--- src/rtl/dma_arb_pkg.sv ---
// Shared types and helpers for the two-requester DMA AXI read arbiter.
package dma_arb_pkg;

  localparam int unsigned REQ_NUM = 2;

  localparam logic [1:0] BURST_FIXED = 2'b00;
  localparam logic [1:0] BURST_INCR  = 2'b01;
  localparam logic [1:0] BURST_WRAP  = 2'b10;

  // Field widths are upper bounds; the arbiter uses the low ID_W/ADDR_W bits.
  localparam int unsigned AR_ID_MAX_W   = 16;
  localparam int unsigned AR_ADDR_MAX_W = 64;

  typedef struct packed {
    logic [AR_ID_MAX_W-1:0]   id;
    logic [AR_ADDR_MAX_W-1:0] addr;
    logic [7:0]               len;
    logic [2:0]               size;
    logic [1:0]               burst;
  } ar_req_t;

  function automatic int unsigned cnt_width(input int unsigned max_outs);
    return $clog2(max_outs + 1);
  endfunction

endpackage

--- src/rtl/dma_arb_outs_cnt.sv ---
// Per-requester outstanding-burst counter with limit flag and underflow detect.
module dma_arb_outs_cnt
  import dma_arb_pkg::*;
#(
  parameter int unsigned MAX_OUTS = 8,
  localparam int unsigned CNT_W = cnt_width(MAX_OUTS)
) (
  input  logic             clock,
  input  logic             reset,
  input  logic             i_inc,
  input  logic             i_dec,
  output logic [CNT_W-1:0] o_cnt,
  output logic             o_at_limit,
  output logic             o_underflow
);

  logic [CNT_W-1:0] r_cnt;
  logic [CNT_W-1:0] w_cnt_d;

  always_comb begin
    w_cnt_d = r_cnt;
    if (i_inc && !i_dec) begin
      w_cnt_d = r_cnt + CNT_W'(1);
    end else if (!i_inc && i_dec && (r_cnt != '0)) begin
      w_cnt_d = r_cnt - CNT_W'(1);
    end
  end

  always_ff @(posedge clock or negedge reset) begin
    if (!reset) begin
      r_cnt <= '0;
    end else begin
      r_cnt <= w_cnt_d;
    end
  end

  assign o_cnt       = r_cnt;
  assign o_at_limit  = (r_cnt >= CNT_W'(MAX_OUTS));
  assign o_underflow = i_dec && (r_cnt == '0);

endmodule

--- src/rtl/dma_axi_rd_arb.sv ---
// Round-robin AXI4 read arbiter sharing one DMA AR/R path between two requesters.
// Optional performance counters are enabled by defining DMA_ARB_PERF_EN.
module dma_axi_rd_arb
  import dma_arb_pkg::*;
#(
  parameter int unsigned ADDR_W   = 36,
  parameter int unsigned DATA_W   = 256,
  parameter int unsigned ID_W     = 4,
  parameter int unsigned MAX_OUTS = 8
) (
  input  logic              clock,
  input  logic              reset,

  input  logic              m0_ar_valid,
  output logic              m0_ar_ready,
  input  logic [ID_W-2:0]   m0_ar_id,
  input  logic [ADDR_W-1:0] m0_ar_addr,
  input  logic [7:0]        m0_ar_len,
  input  logic [2:0]        m0_ar_size,
  input  logic [1:0]        m0_ar_burst,
  output logic              m0_r_valid,
  input  logic              m0_r_ready,
  output logic [ID_W-2:0]   m0_r_id,
  output logic [DATA_W-1:0] m0_r_data,
  output logic [1:0]        m0_r_resp,
  output logic              m0_r_last,

  input  logic              m1_ar_valid,
  output logic              m1_ar_ready,
  input  logic [ID_W-2:0]   m1_ar_id,
  input  logic [ADDR_W-1:0] m1_ar_addr,
  input  logic [7:0]        m1_ar_len,
  input  logic [2:0]        m1_ar_size,
  input  logic [1:0]        m1_ar_burst,
  output logic              m1_r_valid,
  input  logic              m1_r_ready,
  output logic [ID_W-2:0]   m1_r_id,
  output logic [DATA_W-1:0] m1_r_data,
  output logic [1:0]        m1_r_resp,
  output logic              m1_r_last,

  output logic              s_dma_ar_valid,
  input  logic              s_dma_ar_ready,
  output logic [ID_W-1:0]   s_dma_ar_id,
  output logic [ADDR_W-1:0] s_dma_ar_addr,
  output logic [7:0]        s_dma_ar_len,
  output logic [2:0]        s_dma_ar_size,
  output logic [1:0]        s_dma_ar_burst,

  input  logic              s_dma_r_valid,
  output logic              s_dma_r_ready,
  input  logic [ID_W-1:0]   s_dma_r_id,
  input  logic [DATA_W-1:0] s_dma_r_data,
  input  logic [1:0]        s_dma_r_resp,
  input  logic              s_dma_r_last,

  output logic              err_underflow
`ifdef DMA_ARB_PERF_EN
  ,
  output logic [31:0]       perf_grant0,
  output logic [31:0]       perf_grant1,
  output logic [31:0]       perf_stall
`endif
);

  localparam int unsigned CNT_W = cnt_width(MAX_OUTS);

  logic [REQ_NUM-1:0] w_elig, w_gnt, w_inc, w_dec, w_at_limit, w_underflow;
  logic [CNT_W-1:0]   w_cnt0, w_cnt1;
  ar_req_t            w_req0, w_req1;
  logic               w_slot_free, w_r_sel, w_r_done;

  ar_req_t            r_slot;
  logic               r_slot_valid;
  logic               r_rr;
  logic               r_err;

  // Requester index is carried in the downstream ID MSB.
  always_comb begin
    w_req0                  = '0;
    w_req0.id[ID_W-1:0]     = {1'b0, m0_ar_id};
    w_req0.addr[ADDR_W-1:0] = m0_ar_addr;
    w_req0.len              = m0_ar_len;
    w_req0.size             = m0_ar_size;
    w_req0.burst            = m0_ar_burst;
    w_req1                  = '0;
    w_req1.id[ID_W-1:0]     = {1'b1, m1_ar_id};
    w_req1.addr[ADDR_W-1:0] = m1_ar_addr;
    w_req1.len              = m1_ar_len;
    w_req1.size             = m1_ar_size;
    w_req1.burst            = m1_ar_burst;
  end

  assign w_elig      = {m1_ar_valid & ~w_at_limit[1], m0_ar_valid & ~w_at_limit[0]};
  assign w_slot_free = !r_slot_valid || s_dma_ar_ready;

  always_comb begin
    w_gnt = '0;
    if (w_slot_free) begin
      if (&w_elig) begin
        w_gnt[r_rr] = 1'b1;
      end else begin
        w_gnt = w_elig;
      end
    end
  end

  assign m0_ar_ready = w_gnt[0];
  assign m1_ar_ready = w_gnt[1];

  always_ff @(posedge clock or negedge reset) begin
    if (!reset) begin
      r_slot_valid <= 1'b0;
      r_slot       <= '0;
      r_rr         <= 1'b0;
    end else begin
      if (w_slot_free) begin
        r_slot_valid <= |w_gnt;
        if (w_gnt[1]) begin
          r_slot <= w_req1;
        end else if (w_gnt[0]) begin
          r_slot <= w_req0;
        end
      end
      if (|w_gnt) begin
        r_rr <= w_gnt[0];
      end
    end
  end

  assign s_dma_ar_valid = r_slot_valid;
  assign s_dma_ar_id    = r_slot.id[ID_W-1:0];
  assign s_dma_ar_addr  = r_slot.addr[ADDR_W-1:0];
  assign s_dma_ar_len   = r_slot.len;
  assign s_dma_ar_size  = r_slot.size;
  assign s_dma_ar_burst = r_slot.burst;

  logic unused_slot_hi;
  assign unused_slot_hi = ^{r_slot.id[AR_ID_MAX_W-1:ID_W], r_slot.addr[AR_ADDR_MAX_W-1:ADDR_W]};

  assign w_r_sel       = s_dma_r_id[ID_W-1];
  assign m0_r_valid    = s_dma_r_valid & ~w_r_sel;
  assign m1_r_valid    = s_dma_r_valid & w_r_sel;
  assign s_dma_r_ready = w_r_sel ? m1_r_ready : m0_r_ready;
  assign m0_r_id       = s_dma_r_id[ID_W-2:0];
  assign m1_r_id       = s_dma_r_id[ID_W-2:0];
  assign m0_r_data     = s_dma_r_data;
  assign m1_r_data     = s_dma_r_data;
  assign m0_r_resp     = s_dma_r_resp;
  assign m1_r_resp     = s_dma_r_resp;
  assign m0_r_last     = s_dma_r_last;
  assign m1_r_last     = s_dma_r_last;

  assign w_r_done = s_dma_r_valid & s_dma_r_ready & s_dma_r_last;
  assign w_dec    = {w_r_done & w_r_sel, w_r_done & ~w_r_sel};
  assign w_inc    = {m1_ar_valid & w_gnt[1], m0_ar_valid & w_gnt[0]};

  dma_arb_outs_cnt #(
    .MAX_OUTS (MAX_OUTS)
  ) u_cnt0 (
    .clock       (clock),
    .reset       (reset),
    .i_inc       (w_inc[0]),
    .i_dec       (w_dec[0]),
    .o_cnt       (w_cnt0),
    .o_at_limit  (w_at_limit[0]),
    .o_underflow (w_underflow[0])
  );

  dma_arb_outs_cnt #(
    .MAX_OUTS (MAX_OUTS)
  ) u_cnt1 (
    .clock       (clock),
    .reset       (reset),
    .i_inc       (w_inc[1]),
    .i_dec       (w_dec[1]),
    .o_cnt       (w_cnt1),
    .o_at_limit  (w_at_limit[1]),
    .o_underflow (w_underflow[1])
  );

  logic [2*CNT_W-1:0] unused_cnt;
  assign unused_cnt = {w_cnt1, w_cnt0};

  always_ff @(posedge clock or negedge reset) begin
    if (!reset) begin
      r_err <= 1'b0;
    end else if (|w_underflow) begin
      r_err <= 1'b1;
    end
  end

  assign err_underflow = r_err;

`ifdef DMA_ARB_PERF_EN
  logic [31:0] r_perf_grant0, r_perf_grant1, r_perf_stall;

  always_ff @(posedge clock or negedge reset) begin
    if (!reset) begin
      r_perf_grant0 <= '0;
      r_perf_grant1 <= '0;
      r_perf_stall  <= '0;
    end else begin
      if (w_inc[0]) r_perf_grant0 <= r_perf_grant0 + 32'd1;
      if (w_inc[1]) r_perf_grant1 <= r_perf_grant1 + 32'd1;
      if (r_slot_valid && !s_dma_ar_ready) r_perf_stall <= r_perf_stall + 32'd1;
    end
  end

  assign perf_grant0 = r_perf_grant0;
  assign perf_grant1 = r_perf_grant1;
  assign perf_stall  = r_perf_stall;
`endif

endmodule

--- config.mk ---
export PLATFORM = ihp-sg13g2
export DESIGN_NAME = dma_axi_rd_arb
export DESIGN_NICKNAME = d
export VERILOG_FILES = /design/src/rtl/dma_arb_pkg.sv /design/src/rtl/dma_arb_outs_cnt.sv /design/src/rtl/dma_axi_rd_arb.sv
export SDC_FILE = /design/constraint.sdc
export NUM_CORES = 1
export LEC_CHECK = 0
export BUFFER_PORTS_ARGS = -buffer_cell sg13g2_buf_2
export CAP_MARGIN = 20
export CORE_AREA = 20 20 306 309
export CTS_BUF_LIST = sg13g2_buf_4 sg13g2_buf_8 sg13g2_buf_16
export CTS_CLUSTER_SIZE = 7
export DETAILED_ROUTE_END_ITERATION = 8
export DIE_AREA = 0 0 326 329
export GPL_TIMING_DRIVEN = 0
export SKIP_LAST_GASP = 1
export SYNTH_ARGS = -nofsm -noshare
export SYNTH_HDL_FRONTEND = slang
export SYNTH_SLANG_ARGS = --single-unit
--- constraint.sdc ---
create_clock -name clock -period 2.1 [get_ports clock]
set_input_delay 0.105 -clock clock [delete_from_list [all_inputs] [get_ports clock]]
set_output_delay 0.105 -clock clock [all_outputs]
set_load 0.005 [all_outputs]
==> out/metrics.cfg, run 1 <==
[run_status]
status=finished, violations left
violations=max-fanout violations

[sta]
fin_crit_ps=1870
rsz0062_at_grt=no
setup-violations-final=0
worst_slew_margin_rel=0.8583
fmax_ghz=0.5349
finalHoldViolCount=0
fanout_violations=1
worstMarginPinSlew_ps=355.4
final-max-slew-violation-count=0
fin_skew_ps=6.938
finalSetupTns_ps=0
min_period_over_period=0.8903

[yosys]
synthCells=842
syn_nets=1217
synth_warnings=1
netlist_area_mm2=0.009183
ys_seq_area_frac=0.3415
synth-seq-cells=64
yosys.area_share.simple=0.1243
synth_compound_area_frac=0.09187
syn_area_per_cell_um2=10.91
synthMuxAreaShare=0
synthXorXnorAreaFrac=0.003162
synth_comb_area_leader=buffers and inverters
yosysUniqueCellTypes=25

[clock_tree]
cts_setup_buffers=0
path_clk_slew_ps=30
cts_tree=built
cts_buffers=17
cts.sinks=64
cts.path.max_buffers=2
clock_latency_ps=220
cts_root_buf=buf_16
cts-htree-levels=4

[finish]
syn2layout_area_growth_pct=84.69
regArea_mm2=0.003135
n_antenna_cell=0
nFillCells=5850
final_cell_mix=705 x buf_2, 571 x buf_1, 110 x nand2_1
nets=1993
fin_area_mm2=0.01696
final_cells=1616
final_common_cell=buf_2
drive_gt1_frac=0.4474
multi_input_area_mm2=0.002016

[critical_path]
r2r_start=u_cnt1.o_cnt[3]$_DFFE_PN0P_
start_kind=flop
end_kind=flop
path_class=flop to flop
cp_data_required_time_ps=2200
reg2reg_depth=10
worstSetupStartpoint=u_cnt1.o_cnt[3]$_DFFE_PN0P_
critical_path.max_fanout=8
arrival_ps=1970

[detailed_routing]
wl_metal4_um=3035
routed_wl_um=72110
drc=0
drt_iter0_markers=443
wl_per_cell_um=44.62
vias_per_cell=4.709
drtAntennaViolNets=0
vias=7609
metal2Wirelength_um=32580
wl_metal3_um=36150
dr.pass1.iters=4

[global_routing]
overflow=0
grt_max_degree=17
grt_use_total=0.08372
grt_pass1_wl_um=88750
antenna_found_initial=1
grt_pass1_vias=7493

[place]
globalplace.congestion=0.8181
dp.cells=1572
placed_area_mm2=0.01575
dp_hpwl_um=66500
port-buffer-count=697

[pwr]
powerDensity_mw_per_mm2=375.3
leakage_nw=4114
power.total_w=0.006365
peakVddDrop_v=0.006389

[worst_hold_path]
hp-class=input port to flop
min_from=m0_ar_len[3]
min_path_cells=3

[die]
io_pins=959
die_area_mm2=0.1073
start_util=0.1134
nWellTaps=0
fp.coreArea_mm2=0.08097
die_h_um=329
num_rows=75
die_w_um=326

[flow_run]
max_cap_viol_count=0

==> cell usage after synthesis, drive strengths merged <==
library cell | count | area, um^2
buf | 547 | 3999
nand2 | 110 | 798.3
dfrbpq | 64 | 3135
a22oi | 56 | 607.5
o21ai | 9 | 81.65
nor2b | 7 | 63.50
inv | 6 | 32.66
a21oi | 5 | 45.36
a21o | 4 | 50.80
a221oi | 4 | 58.06
nand2b | 4 | 36.29
nor2 | 4 | 29.03
nor3 | 4 | 36.29
nand3b | 3 | 38.10
or2 | 3 | 27.22
and3 | 2 | 25.40
nand3 | 2 | 18.14
nand4 | 2 | 21.77
xnor2 | 2 | 29.03
and2 | 1 | 9.072
and4 | 1 | 14.52
nor4 | 1 | 10.89
or3 | 1 | 12.70
==> registers in the layout (all words and copies together), names as in the netlist <==
name and cells:
s_dma_ar_burst 2, s_dma_ar_addr 36, err_underflow 1, u_cnt1.o_cnt 4, u_cnt0.o_cnt 4, s_dma_ar_id 4
s_dma_ar_valid 1, s_dma_ar_size 3, s_dma_ar_len 8, r_rr 1
==> worst paths after layout <==
kind                                                 end  slack [ps]
max                         s_dma_ar_addr[1]$_DFFE_PN0P_         230
min                          s_dma_ar_len[3]$_DFFE_PN0P_          40
max reg2reg                 s_dma_ar_addr[1]$_DFFE_PN0P_         230
min reg2reg                   s_dma_ar_id[3]$_DFFE_PN0P_         320
max in group asynchronous  s_dma_ar_addr[32]$_DFFE_PN0P_         640
min in group asynchronous   s_dma_ar_addr[5]$_DFFE_PN0P_         430
==> layout make-up <==
| type | count | area share |
|---|---|---|
| Multi-Input combinational cell | 225 | 0.1189 |
| Buffer | 547 | 0.2358 |
| Timing Repair Buffer | 757 | 0.4131 |
| Inverter | 6 | 0.001926 |
| Sequential cell | 64 | 0.1849 |
| Clock buffer | 17 | 0.04547 |
==> where the power goes <==
group | total, W | internal [W] | switching, W
clock | 0.00169 | 0.00117 | 0.000524
combinational | 0.00201 | 0.00106 | 0.000948
sequential | 0.00266 | 0.00242 | 0.000247
==> layer usage <==
| layer | track usage | vias to the layer above | part of all wire |
|---|---|---|---|
| Metal5 | 0.001203 | - | 0.0047 |
| Metal4 | 0.006230 | 14 | 0.042 |
| Metal3 | 0.1502 | 239 | 0.50 |
| Metal2 | 0.1804 | 3590 | 0.45 |
| Metal1 | - | 3766 | - |
==> worst max-delay path, stage by stage (launching register included) <==
cell and delay, ps:
dfrbpq_1 220, nor2b_1 70, a221oi_1 130, buf_2 140
buf_2 100, buf_1 260, buf_2 170, buf_1 170
nand2_1 90, nand2_1 40, dlygate4sd3_1 360
==> logic make-up after synthesis <==
family,Yosys count
flip-flops,64
buffers and inverters,553
AND/OR/NAND/NOR,145
AO/OA/AOI/OAI,78
XOR/XNOR,2
==> repair_timing <==
item / CTS / global route
hold buffers: 27 / 0
endpoints found under the setup margin: 0 / 4
gates resized for setup: 0 / 1
endpoints found under the hold margin: 21 / 0
==> stage by stage <==
step                      setup WS, ps  hold slack (ps)    util
after CTS                        98.81            1.826  0.2094
after global placement           596.6            263.2  0.1915
after detailed placement         229.6            267.3  0.1945
final                            230.4            38.86  0.2095
after floorplan                   1123            198.5       -
after global routing             40.28            6.420  0.2095
No activity file was read; power rests on OpenSTA's default activity.
==> run 2, diff against run 1 <==
--- a/config.mk
+++ b/config.mk
@@ -7,11 +7,11 @@
 export LEC_CHECK = 0
 export BUFFER_PORTS_ARGS = -buffer_cell sg13g2_buf_2
 export CAP_MARGIN = 20
-export CORE_AREA = 20 20 306 309
+export CORE_AREA = 18 18 312 315
 export CTS_BUF_LIST = sg13g2_buf_4 sg13g2_buf_8 sg13g2_buf_16
 export CTS_CLUSTER_SIZE = 7
 export DETAILED_ROUTE_END_ITERATION = 8
-export DIE_AREA = 0 0 326 329
+export DIE_AREA = 0 0 330 333
 export GPL_TIMING_DRIVEN = 0
 export SKIP_LAST_GASP = 1
 export SYNTH_ARGS = -nofsm -noshare
==> run 2 against run 1 <==
- the flow still finishes with violations (max-fanout violations)
- first-iteration DRC count up 30%
- worst hold slack gained 6.1 ps
- via count rose by 4.7%
- clock power is essentially flat
- clock skew is 14 ps higher
- total power fell by 0.64%
- sequential share of layout area is 0.33 points lower
- critical path type unchanged
==> out/metrics.cfg, run 2 (synthesized netlist as in run 1, its figures left out) <==
[run_status]
status=finished, violations left
violations=max-fanout violations

[critical_path]
start_kind=flop
critical_path.max_fanout=8  ; unchanged
end_kind=flop
r2r_start=u_cnt0.o_cnt[3]$_DFFE_PN0P_
reg2reg_depth=10  ; unchanged
arrival_ps=2020  ; +50 ps
path_class=flop to flop
worstSetupStartpoint=u_cnt0.o_cnt[3]$_DFFE_PN0P_
cp_data_required_time_ps=2220  ; +20 ps

[sta]
fin_crit_ps=1900  ; +30.59 ps
hold_ws_ps=44.92  ; +6.064 ps
fanout_violations=1  ; unchanged
rsz0062_at_grt=no
min_period_over_period=0.9049  ; +0.01457
fin_skew_ps=20.75  ; +13.82 ps
final-max-slew-violation-count=0  ; unchanged
fmax_ghz=0.5263  ; -1.6%
finalWorstSetupSlack_ps=199.8  ; -30.59 ps
finalHoldViolCount=0  ; unchanged
finalSetupTns_ps=0  ; unchanged
setup-violations-final=0  ; unchanged
worstMarginPinSlew_ps=358.8  ; +3.421 ps
worst_slew_margin_rel=0.8569  ; -0.001365

[clock_tree]
cts.sinks=64  ; unchanged
cts-htree-levels=4  ; unchanged
cts_setup_buffers=0  ; unchanged
cts_resized=0  ; unchanged
cts_tree=built
path_clk_slew_ps=30  ; about the same
cts.path.max_buffers=2  ; unchanged
cts_root_buf=buf_16
clock_latency_ps=230  ; about the same
cts_buffers=17  ; unchanged

[place]
post-place-ws_ps=294.2  ; +64.66 ps
globalplace.congestion=0.8475  ; +3.6%
port-buffer-count=697  ; unchanged
placed_area_mm2=0.01574  ; about the same
dp_hpwl_um=68730  ; +3.4%

[detailed_routing]
routed_wl_um=75140  ; +4.2%
metal2Wirelength_um=33110  ; +1.6%
drc=0  ; unchanged
wl_metal3_um=36430  ; +0.79%
drtAntennaViolNets=0  ; unchanged
vias=7968  ; +4.7%
drt_iter0_markers=574  ; +30%
wl_metal4_um=5426  ; +79%
wl_per_cell_um=45.85  ; +2.7%
vias_per_cell=4.862  ; +3.2%
dr.pass1.iters=4  ; unchanged

[die]
fp.coreArea_mm2=0.08661  ; +7.0%
start_util=0.1060  ; -0.007391
io_pins=959  ; unchanged
nWellTaps=0  ; unchanged
die_h_um=333  ; +1.2%
die_area_mm2=0.1099  ; +2.5%
die_w_um=330  ; +1.2%
num_rows=78  ; +4.0%

[finish]
fin_area_mm2=0.01727  ; +1.8%
nets=2009  ; +0.80%
largest_reg_flops=36  ; unchanged
final_util=0.1993  ; -0.01011
drive_gt1_frac=0.4424  ; -0.004999
final_common_cell=buf_2
syn2layout_area_growth_pct=88.03
nFillCells=6257  ; +7.0%
final_cell_mix=704 x buf_2, 571 x buf_1, 110 x nand2_1

[global_routing]
grt_use_total=0.08355  ; -0.0001710
grt_pass1_vias=7968  ; +6.3%
antenna_found_initial=4  ; +3
overflow=0  ; unchanged
grt_pass1_wl_um=91840  ; +3.5%
grt_max_degree=17  ; unchanged

[pwr]
leakage_nw=4456  ; +8.3%
peakVddDrop_v=0.006043  ; -5.4%
powerDensity_mw_per_mm2=366.3  ; -2.4%

[worst_hold_path]
min_from=m0_ar_addr[6]
hp-class=input port to flop
min_path_cells=3  ; unchanged

[flow_run]
max_cap_viol_count=0  ; unchanged

## run 2: stage by stage
step | cells | power, W
4_1_cts | 1608 | 0.006384
3_5_place_dp | 1571 | 0.004616
3_3_place_gp | 1539 | 0.004544
2_1_floorplan | 842 | 0.003314
6_report | 1639 | 0.006325
5_1_grt | 1636 | 0.006711
## run 2: worst paths after layout
check	endpoint	slack (ps)
worst max-delay path	s_dma_ar_addr[20]$_DFFE_PN0P_	200
worst min-delay path	s_dma_ar_addr[6]$_DFFE_PN0P_	40
worst max register to register	s_dma_ar_addr[20]$_DFFE_PN0P_	200
worst min register to register	s_dma_ar_id[3]$_DFFE_PN0P_	320
max in group asynchronous	u_cnt1.o_cnt[0]$_DFFE_PN0P_	660
min in group asynchronous	u_cnt0.o_cnt[2]$_DFFE_PN0P_	340
## run 2: repair_timing
action                                 4_1_cts  5_1_grt
endpoints found under the hold margin       20       16
hold buffers                                20       24
setup endpoints to repair                    0        0
## run 2: per-layer routing
| layer | global-route usage | share of wire |
|---|---|---|
| Metal3 | 0.1453 | 0.48 |
| Metal2 | 0.1768 | 0.44 |
| Metal4 | 0.01523 | 0.072 |
| Metal5 | 0.0004075 | 0.0023 |
## run 2: area by class of cell
class | count | area (um^2) | share of cell area
diodes | 7 | 38.10 | 0.002207
plain buffers | 547 | 3999 | 0.2316
clock buffers | 17 | 771.1 | 0.04466
inverters | 6 | 32.66 | 0.001892
multi-input cells | 225 | 2016 | 0.1168
flip-flops and latches | 64 | 3135 | 0.1816
repair buffers | 773 | 7274 | 0.4213
## run 2: power by group
part | internal, W | switching [W]
Combinational | 0.00104 | 0.000942
Sequential | 0.00242 | 0.000241
Clock | 0.00117 | 0.000516
Total | 0.00462 | 0.00170
## run 2: worst max-delay path: stages, from the launching register on
cell,delay [ps]
dfrbpq_1,220
nand2b_1,110
a221oi_1,90
buf_2,130
buf_2,100
buf_1,200
buf_2,190
buf_1,250
nand2_1,110
nand2_1,40
dlygate4sd3_1,360
==> run 3, diff against run 2 <==
--- a/config.mk
+++ b/config.mk
@@ -7,11 +7,11 @@
 export LEC_CHECK = 0
 export BUFFER_PORTS_ARGS = -buffer_cell sg13g2_buf_2
 export CAP_MARGIN = 20
-export CORE_AREA = 18 18 312 315
+export CORE_AREA = 24 24 301 304
 export CTS_BUF_LIST = sg13g2_buf_4 sg13g2_buf_8 sg13g2_buf_16
 export CTS_CLUSTER_SIZE = 7
 export DETAILED_ROUTE_END_ITERATION = 8
-export DIE_AREA = 0 0 330 333
+export DIE_AREA = 0 0 325 328
 export GPL_TIMING_DRIVEN = 0
 export SKIP_LAST_GASP = 1
 export SYNTH_ARGS = -nofsm -noshare
==> constraint.sdc (replaced) <==
create_clock -name clock -period 2.5 [get_ports clock]
set_input_delay 0.125 -clock clock [delete_from_list [all_inputs] [get_ports clock]]
set_output_delay 0.125 -clock clock [all_outputs]
set_load 0.005 [all_outputs]
==> run 3 against run 2 <==
- the flow still finishes with violations (max-fanout violations)
- count of clock-buffer cells in the layout stayed put
- highest routed layer unchanged
- global-route usage is 1.3 points higher
- critical endpoint unchanged
- combinational power is 4% lower
- cell count is 1.3% higher
- sequential share of layout area is 0.41 points lower
- worst hold slack worse by 33 ps
==> out/metrics.cfg, run 3 (synthesized netlist as in run 1, its figures left out) <==
[critical_path]
cpPeakStageDelay_ps=370  ; about the same
critical-path-top-delay-family=buffers and inverters
start_kind=input port
worst-path-buf-inv=8  ; +2
cp_common_cell=buf_1
cp_data_required_time_ps=2690  ; +470 ps
reg2reg_slack_ps=420  ; +220 ps
timing.rr.end=s_dma_ar_addr[20]$_DFFE_PN0P_
critical_path.max_fanout=8  ; unchanged
path_class=input port to flop
reg2reg_depth=9  ; -1
r2r_start=u_cnt0.o_cnt[3]$_DFFE_PN0P_
end_kind=flop
crit_chain=dlygate4sd3_1, buf_2, inv_1, nand2_1, o21ai_1, buf_1, buf_1, buf_1, buf_1, a22oi_1, nand2_1, dlygate4sd3_1
slowest_stage=dlygate4sd3_1
arrival_ps=2270  ; +250 ps

[global_routing]
grt_pass1_vias=8112  ; +1.8%
antenna_found_initial=2  ; -2
grt_pass1_wl_um=100700  ; +9.7%
grt_max_degree=17  ; unchanged
overflow=0  ; unchanged
grt_use_total=0.09650  ; +0.01295

[detailed_routing]
vias=8142  ; +2.2%
routed_wl_um=82740  ; +10%
vias_per_cell=4.905  ; +0.89%
wl_metal4_um=4368  ; -19%
wl_per_cell_um=49.84  ; +8.7%
wl_metal3_um=39740  ; +9.1%
drtAntennaViolNets=0  ; unchanged
dr.pass1.iters=4  ; unchanged
drc=0  ; unchanged
drt_iter0_markers=567  ; -1.2%
metal2Wirelength_um=36910  ; +11%

[clock_tree]
cts.path.max_buffers=2  ; unchanged
cts_tree=built
cts_buffers=17  ; unchanged
cts.sinks=64  ; unchanged
hold_buffers=69  ; +250%
cts_root_buf=buf_8
cts-htree-levels=4  ; unchanged
clock_latency_ps=310  ; +80 ps
cts_resized=0  ; unchanged
cts_setup_buffers=0  ; unchanged
path_clk_slew_ps=30  ; about the same

[run_status]
status=finished, violations left
violations=max-fanout violations

[die]
start_util=0.1202  ; +0.01413
die_area_mm2=0.1066  ; -3.0%
num_rows=73  ; -6.4%
nWellTaps=0  ; unchanged
fp.coreArea_mm2=0.07642  ; -12%
die_h_um=328  ; -1.5%
die_w_um=325  ; -1.5%
io_pins=959  ; unchanged

[sta]
finalHoldViolCount=0  ; unchanged
hold_ws_ps=11.83  ; -33.09 ps
min_period_over_period=0.8328
setup-violations-final=0  ; unchanged
rsz0062_at_grt=no
finalSetupTns_ps=0  ; unchanged
worst_slew_margin_rel=0.8438  ; -0.01316
fin_skew_ps=13.24  ; -7.513 ps
fanout_violations=1  ; unchanged
fmax_ghz=0.4803
final-max-slew-violation-count=0  ; unchanged
worstMarginPinSlew_ps=391.8  ; +33.00 ps
fin_crit_ps=2082

[worst_hold_path]
min_from=m0_ar_addr[19]
min_to=s_dma_ar_addr[19]$_DFFE_PN0P_
min_path_cells=3  ; unchanged
hp-class=input port to flop

[pwr]
leakage_nw=3798  ; -15%
powerDensity_mw_per_mm2=313.2  ; -15%
p_int_w=0.004019  ; -13%
power.total_w=0.005531  ; -13%
p_sw_w=0.001508  ; -11%
p_sw_frac=0.2727  ; +0.004137
p_clk_frac=0.252  ; -0.015
seq_power_share=0.404  ; -0.016
peakVddDrop_v=0.005523  ; -8.6%
pwr-share-comb=0.343  ; +0.030

[place]
port-buffer-count=697  ; unchanged
globalplace.congestion=0.8478  ; about the same
dp_hpwl_um=75830  ; +10%
dp.cells=1571  ; unchanged

[finish]
n_antenna_cell=0  ; -7
final_util=0.2311  ; +0.03177
syn2layout_area_growth_pct=92.35
final_common_cell=buf_2
drive_gt1_frac=0.4349  ; -0.007462
nets=2037  ; +1.4%
largest_reg_flops=36  ; unchanged
final_cell_mix=704 x buf_2, 571 x buf_1, 110 x nand2_1
final_cells=1660  ; +1.3%

[flow_run]
max_cap_viol_count=0  ; unchanged

==> run 3: power groups by stage <==
stage	Combinational [W]	Clock [W]	Sequential, W
3_5_place_dp	0.00168	0	0.00224
4_1_cts	0.00190	0.00144	0.00224
5_1_grt	0.00206	0.00149	0.00228
3_3_place_gp	0.00161	0	0.00224
6_report	0.00190	0.00139	0.00224
2_1_floorplan	0.000589	0	0.00219
==> run 3: layer usage <==
| metal | GRT usage | vias to the layer above | share of wire |
|---|---|---|---|
| Metal5 | 0.006578 | - | 0.021 |
| Metal4 | 0.01384 | 62 | 0.053 |
| Metal3 | 0.1674 | 305 | 0.48 |
| Metal2 | 0.2018 | 3933 | 0.45 |
| Metal1 | - | 3842 | - |
==> run 3: worst min-delay path: stages <==
cell and delay (ps):
buf_2 60, nand2_1 50, nand2_1 40
==> run 3: area by class of cell <==
cell class,count,area (um^2)
clock buffer,17,749.3
inverter,6,32.66
timing repair buffer,801,7731
fill,5456,58760
multi-input combinational,225,2016
sequential,64,3135
buffer,547,3999
==> run 3: stage by stage <==
| step | setup WS, ps | area (um^2) |
|---|---|---|
| after floorplan | 1523 | 9183 |
| after global placement | 919.1 | 15510 |
| after detailed placement | 611.2 | 15740 |
| after CTS | 346.0 | 17610 |
| after global routing | 182.3 | 17660 |
| final | 418.1 | 17660 |
==> run 3: worst max-delay path by stage <==
stage / start / to / slack (ps) / depth (start not counted)
5_1_grt: u_cnt0.o_cnt[3]$_DFFE_PN0P_ / s_dma_ar_addr[20]$_DFFE_PN0P_ / 180 / 9
4_1_cts: u_cnt0.o_cnt[3]$_DFFE_PN0P_ / s_dma_ar_addr[20]$_DFFE_PN0P_ / 350 / 9
3_5_place_dp: reset / s_dma_ar_addr[29]$_DFFE_PN0P_ / 610 / 6
2_1_floorplan: u_cnt0.o_cnt[3]$_DFFE_PN0P_ / u_cnt1.o_cnt[3]$_DFFE_PN0P_ / 1520 / 6
6_report: s_dma_ar_ready / s_dma_ar_addr[20]$_DFFE_PN0P_ / 420 / 12
3_3_place_gp: u_cnt0.o_cnt[3]$_DFFE_PN0P_ / s_dma_ar_addr[17]$_DFFE_PN0P_ / 920 / 6
